### src/rtl/sad_best_select.sv
// sad_best_select: accumulates the per-line SAD of 25 quarter-pel candidates
// over LINES lines, then scans the totals for the minimum. The zero vector
// (candidate 12) wins all ties; among the other candidates the lowest index
// wins. The result is returned on a valid/ready output.
module sad_best_select #(
    parameter int LINES = 6,
    parameter int PIX   = 6,
    parameter int DW    = 8,
    parameter int SADW  = 14
) (
    input  logic                    clk,
    input  logic                    rst_n,
    input  logic                    in_valid,
    output logic                    in_ready,
    input  logic [25*PIX*DW-1:0]    diff_flat,
    output logic                    out_valid,
    input  logic                    out_ready,
    output logic [4:0]              best_idx,
    output logic [SADW-1:0]         best_sad,
    output logic [2:0]              mv_y,
    output logic [2:0]              mv_x
);

    localparam int LCW = (LINES > 1) ? $clog2(LINES) : 1;

    typedef enum logic [1:0] {
        ST_ACC,
        ST_SCAN,
        ST_OUT
    } state_t;

    state_t            state_q,     state_d;
    logic [LCW-1:0]    line_cnt_q,  line_cnt_d;
    logic [4:0]        scan_step_q, scan_step_d;
    logic [4:0]        best_idx_q,  best_idx_d;
    logic [SADW-1:0]   best_sad_q,  best_sad_d;
    logic [SADW-1:0]   acc_q [25];
    logic [SADW-1:0]   acc_d [25];

    logic [SADW-1:0]   line_sum [25];
    logic [4:0]        cand_k;
    logic [SADW-1:0]   cand_sad;
    logic [2:0]        row;
    logic [2:0]        col;

    // Per-candidate sum of the PIX zero-extended differences on this line.
    always_comb begin
        for (int unsigned k = 0; k < 25; k++) begin
            line_sum[k] = '0;
            for (int unsigned p = 0; p < PIX; p++) begin
                line_sum[k] = line_sum[k] + SADW'(diff_flat[(k*PIX + p)*DW +: DW]);
            end
        end
    end

    // Scan order visits 12 first, then 0..11 and 13..24. With a strict
    // compare this gives the zero vector all ties, then the lowest index.
    always_comb begin
        if (scan_step_q == 5'd0) begin
            cand_k = 5'd12;
        end else if (scan_step_q <= 5'd12) begin
            cand_k = scan_step_q - 5'd1;
        end else begin
            cand_k = scan_step_q;
        end
        cand_sad = acc_q[cand_k];
    end

    // Next-state, accumulation, scan update and handshake outputs.
    always_comb begin
        state_d     = state_q;
        line_cnt_d  = line_cnt_q;
        scan_step_d = scan_step_q;
        best_idx_d  = best_idx_q;
        best_sad_d  = best_sad_q;
        acc_d       = acc_q;
        in_ready    = 1'b0;
        out_valid   = 1'b0;
        case (state_q)
            ST_ACC: begin
                in_ready = 1'b1;
                if (in_valid) begin
                    for (int unsigned k = 0; k < 25; k++) begin
                        acc_d[k] = acc_q[k] + line_sum[k];
                    end
                    if (line_cnt_q == LCW'(LINES - 1)) begin
                        line_cnt_d  = '0;
                        scan_step_d = '0;
                        state_d     = ST_SCAN;
                    end else begin
                        line_cnt_d = line_cnt_q + LCW'(1);
                    end
                end
            end
            ST_SCAN: begin
                if ((scan_step_q == 5'd0) || (cand_sad < best_sad_q)) begin
                    best_idx_d = cand_k;
                    best_sad_d = cand_sad;
                end
                if (scan_step_q == 5'd24) begin
                    state_d = ST_OUT;
                end else begin
                    scan_step_d = scan_step_q + 5'd1;
                end
            end
            ST_OUT: begin
                out_valid = 1'b1;
                if (out_ready) begin
                    for (int unsigned k = 0; k < 25; k++) begin
                        acc_d[k] = '0;
                    end
                    state_d = ST_ACC;
                end
            end
            default: begin
                state_d = ST_ACC;
            end
        endcase
    end

    // State, accumulator and result registers.
    always_ff @(posedge clk or negedge rst_n) begin
        if (!rst_n) begin
            state_q     <= ST_ACC;
            line_cnt_q  <= '0;
            scan_step_q <= '0;
            best_idx_q  <= 5'd12;
            best_sad_q  <= '0;
            for (int unsigned k = 0; k < 25; k++) begin
                acc_q[k] <= '0;
            end
        end else begin
            state_q     <= state_d;
            line_cnt_q  <= line_cnt_d;
            scan_step_q <= scan_step_d;
            best_idx_q  <= best_idx_d;
            best_sad_q  <= best_sad_d;
            acc_q       <= acc_d;
        end
    end

    // Motion vector follows best_idx in the same cycle: row/col minus 2.
    always_comb begin
        row      = 3'(best_idx_q / 5'd5);
        col      = 3'(best_idx_q % 5'd5);
        mv_y     = row - 3'd2;
        mv_x     = col - 3'd2;
        best_idx = best_idx_q;
        best_sad = best_sad_q;
    end

endmodule

### config.mk
export PLATFORM = asap7
export DESIGN_NAME = sad_best_select
export DESIGN_NICKNAME = d
export VERILOG_FILES = /design/src/rtl/sad_best_select.sv
export SDC_FILE = /design/constraint.sdc
export NUM_CORES = 2
export LEC_CHECK = 0
export BUFFER_PORTS_ARGS = -buffer_cell BUFx3_ASAP7_75t_R
export CAP_MARGIN = 20
export CORE_MARGIN = 2.5
export CORE_UTILIZATION = 45
export CORNER = BC
export DETAILED_ROUTE_END_ITERATION = 10
export GPL_TIMING_DRIVEN = 0
export HOLD_SLACK_MARGIN = 15.0
export PLACE_DENSITY = 0.68
export RECOVER_POWER = 50
export SKIP_LAST_GASP = 1
export SLEW_MARGIN = 20
export SYNTH_ARGS = -nofsm -noshare
export SYNTH_HDL_FRONTEND = slang
export SYNTH_SLANG_ARGS = --single-unit
### constraint.sdc
# times in ps, capacitances in fF
create_clock -name clk -period 730 [get_ports clk]
set_clock_uncertainty 20 [all_clocks]
set_input_delay 36.5 -clock clk [delete_from_list [all_inputs] [get_ports clk]]
set_output_delay 36.5 -clock clk [all_outputs]
set_load 2 [all_outputs]
==> flow_summary.ini <==
[outcome]
status = finished with violations
violations = capacitance limit, slew limit

[clocking]
clockBufferDepth = 3
cts-root-buf = BUFx8
cts_inserted_buffers = 22
postCtsResizedCells = 0
clk_pin_slew_ps = 24
cts.sinks = 379
htreeDepth = 1
clk_latency_ps = 82
cts_tree = done

[sta]
setup_violations = 0
finalHoldViolCount = 0
finalHoldWorstSlack_ps = 19.1
fin_crit_sh_pct = 76.3
worstMarginPinSlew_ps = 449
min_period_ps = 557
tns_ps = 0
rsz0062_at_grt = false
slew_headroom_pct = -40.4
final_max_slew_viol_count = 286
max_freq_ghz = 1.80

[critical_path]
critPathLaunch = diff_flat[705]
crit_type = input port to flop
reg2reg_from = scan_step_q[1]
r2r_slack_ps = 207
cp.arrival_ps = 595
endpoint_kind = flop
critPathMaxFanout = 4
critPathLaunchType = input port
required_ps = 768
r2r-end = best_idx[2]
ff2ff_path_depth = 16
critPathCapture = acc_q[153]

[detailed_routing]
wire_per_inst_um = 3.34
num_vias = 65900
finalWirelength_um = 28200
first_iter_violations = 1765
dr.pass1.iters = 8
wl_m3_um = 12500
drc = 0
routed_via_density = 7.79
m4_wirelength_um = 5180
ant_nets = 0
m2_length_um = 8000

[die]
die_y_um = 47.1
initial_core_util_pct = 45.4
row_count = 155
ios = 1231
die_w_um = 47.1
die_area_um2 = 2220
core_area_um2 = 1760

[yosys]
yosys_warnings = 1
syn_inst = 6267
ys_ff_latch = 379
synthArstFlopShare_pct = 100
synth_area_leader_cell = FAx1
synth.avg_cell_area_um2 = 0.127
synthDominantCellAreaShare_pct = 24.3
syn-cell-area_um2 = 799
ys.flop_type = DFFASRHQNx1
synth.distinct_cells = 48
yosys-top-cells-area = FAx1 (24%), DFFASRHQNx1 (18%), INVx1 (8.8%)
ys_seq_area_share_pct = 18.0

[finish]
area_delta_synth_final_pct = 19.4
diodes = 0
final_layout_size_suffix_gt1_share_pct = 40.3
fill_cells = 9253
final_core_util_pct = 54.2
num-nets-final = 10200
multiInputGateArea_um2 = 565
seqCellArea_um2 = 144

[place]
port_buffers = 1230
routabilityCongestion = 0.718
dp_hpwl_um = 24500

[global_route]
grt_pass1_wl_um = 39500
grt_max_degree = 96
first_global_vias = 61400
track_usage_pct = 14.8
grt_overflow = 0

[min_path]
hold_path_class = input port to flop
worstHoldPathCells = 7

[run]
max-cap-violations = 1
[flip-flops by register name, summed over array words and instances (netlist names)]
name,flops
best_sad,14
state_q,2
best_idx,5
acc_q,350
line_cnt_q,3
scan_step_q,5
[synthesized netlist by cell type (8+ instances only)]
master and number:
INVx1 1610, FAx1 950, XNOR2x2 406, DFFASRHQNx1 379
AO21x1 296, MAJx2 261, XOR2x2 221, BUFx2 220
AO32x1 202, AND2x2 194, OA21x2 187, OR3x1 167
OAI21x1 140, OR2x2 122, AND3x1 119, NAND2x1 117
OAI22x1 98, OA211x2 89, AO221x1 74, NOR2x1 64
AO22x1 43, AOI21x1 42, OA22x2 40, AOI211x1 31
OR4x1 31, BUFx3 18, AOI221x1 15, AND4x1 14
AOI22x1 14, OA222x2 14, AO211x2 13, OR5x1 13
NAND3x1 12, AO31x2 10, OA31x2 8
[worst max-delay path, stage by stage]
cell and delay (ps):
BUFx3 9, INVx1 8, FAx1 36, INVx1 12, FAx1 47, FAx1 97
XNOR2x2 34, OR3x1 25, FAx1 25, INVx1 13, MAJx2 22, MAJx2 23
MAJx2 21, MAJx2 22, MAJx2 21, MAJx2 22, MAJx2 23, MAJx2 24
OR4x1 29, XOR2x2 25, AND2x2 14
[cell usage in the layout, fill, tap and decap left out, types with 13 or more instances in the layout]
cell type / count
INVx1: 1610
BUFx3: 1234
FAx1: 950
XNOR2x2: 406
BUFx2: 384
DFFASRHQNx1: 379
TIEHIx1: 379
AO21x1: 296
MAJx2: 261
XOR2x2: 221
AO32x1: 202
AND2x2: 194
OA21x2: 187
OR3x1: 167
OAI21x1: 140
OR2x2: 122
AND3x1: 119
NAND2x1: 117
OAI22x1: 98
OA211x2: 89
AO221x1: 74
NOR2x1: 64
AO22x1: 43
AOI21x1: 42
OA22x2: 40
OR4x1: 31
AOI211x1: 31
BUFx16f: 20
AOI221x1: 15
AOI22x1: 14
AND4x1: 14
OA222x2: 14
AO211x2: 13
OR5x1: 13
[layer usage]
metal  vias to the layer above  track usage, %  share of wire [%]
M2                       36700            29.5                 28
M4                        1380            8.95                 18
M1                       21300               -                  -
M3                        6408            27.7                 44
M5                          54            7.11                8.9
M6                          12          0.0991               0.14
M7                           -           0.112               0.13
[what timing repair did]
action	CTS	global route
setup buffers	0	0
endpoints found under the hold margin	366	0
hold buffers	145	0
[logic make-up after synthesis]
| logic type | Yosys count | share of synthesized area [%] |
|---|---|---|
| fa+ha+maj | 1211 | 28.6 |
| other cells | 1 | 0.00548 |
| buf+inv | 1858 | 11.2 |
| compound gates | 1325 | 19.8 |
| xor+xnor | 627 | 12.6 |
| flops | 379 | 18.0 |
| simple gates | 866 | 9.82 |
[stage by stage]
| step | setup slack, ps | instance area (um2) | cells |
|---|---|---|---|
| CTS | 182 | 955 | 8452 |
| finish | 173 | 954 | 8453 |
| floorplan | 161 | 815 | 6645 |
| detailed placement | 101 | 935 | 8267 |
| global route | 163 | 954 | 8453 |
| global placement | 107 | 934 | 8263 |
[final cells by class]
| class | instances | area share, % |
|---|---|---|
| inverter | 1610 | 7.38 |
| clock buffer | 26 | 0.784 |
| tap | 388 | 1.19 |
| multi-input combinational | 4029 | 59.3 |
| clock inverter | 14 | 0.125 |
| buffer | 248 | 2.00 |
| tie | 379 | 1.74 |
| timing repair buffer | 1380 | 12.4 |
| sequential | 379 | 15.1 |
[how the worst min path moves through the flow]
stage	from	to	slack (ps)
finish	diff_flat[616]	acc_q[170]	19
global route	diff_flat[616]	acc_q[170]	18
CTS	diff_flat[792]	acc_q[112]	16
detailed placement	acc_q[338]	acc_q[338]	20
global placement	acc_q[338]	acc_q[338]	19
floorplan	rst_n	best_idx[2]	-9
Power is not shown: default switching activity piles up to over one toggle a cycle in this logic, so the estimate is an artifact.
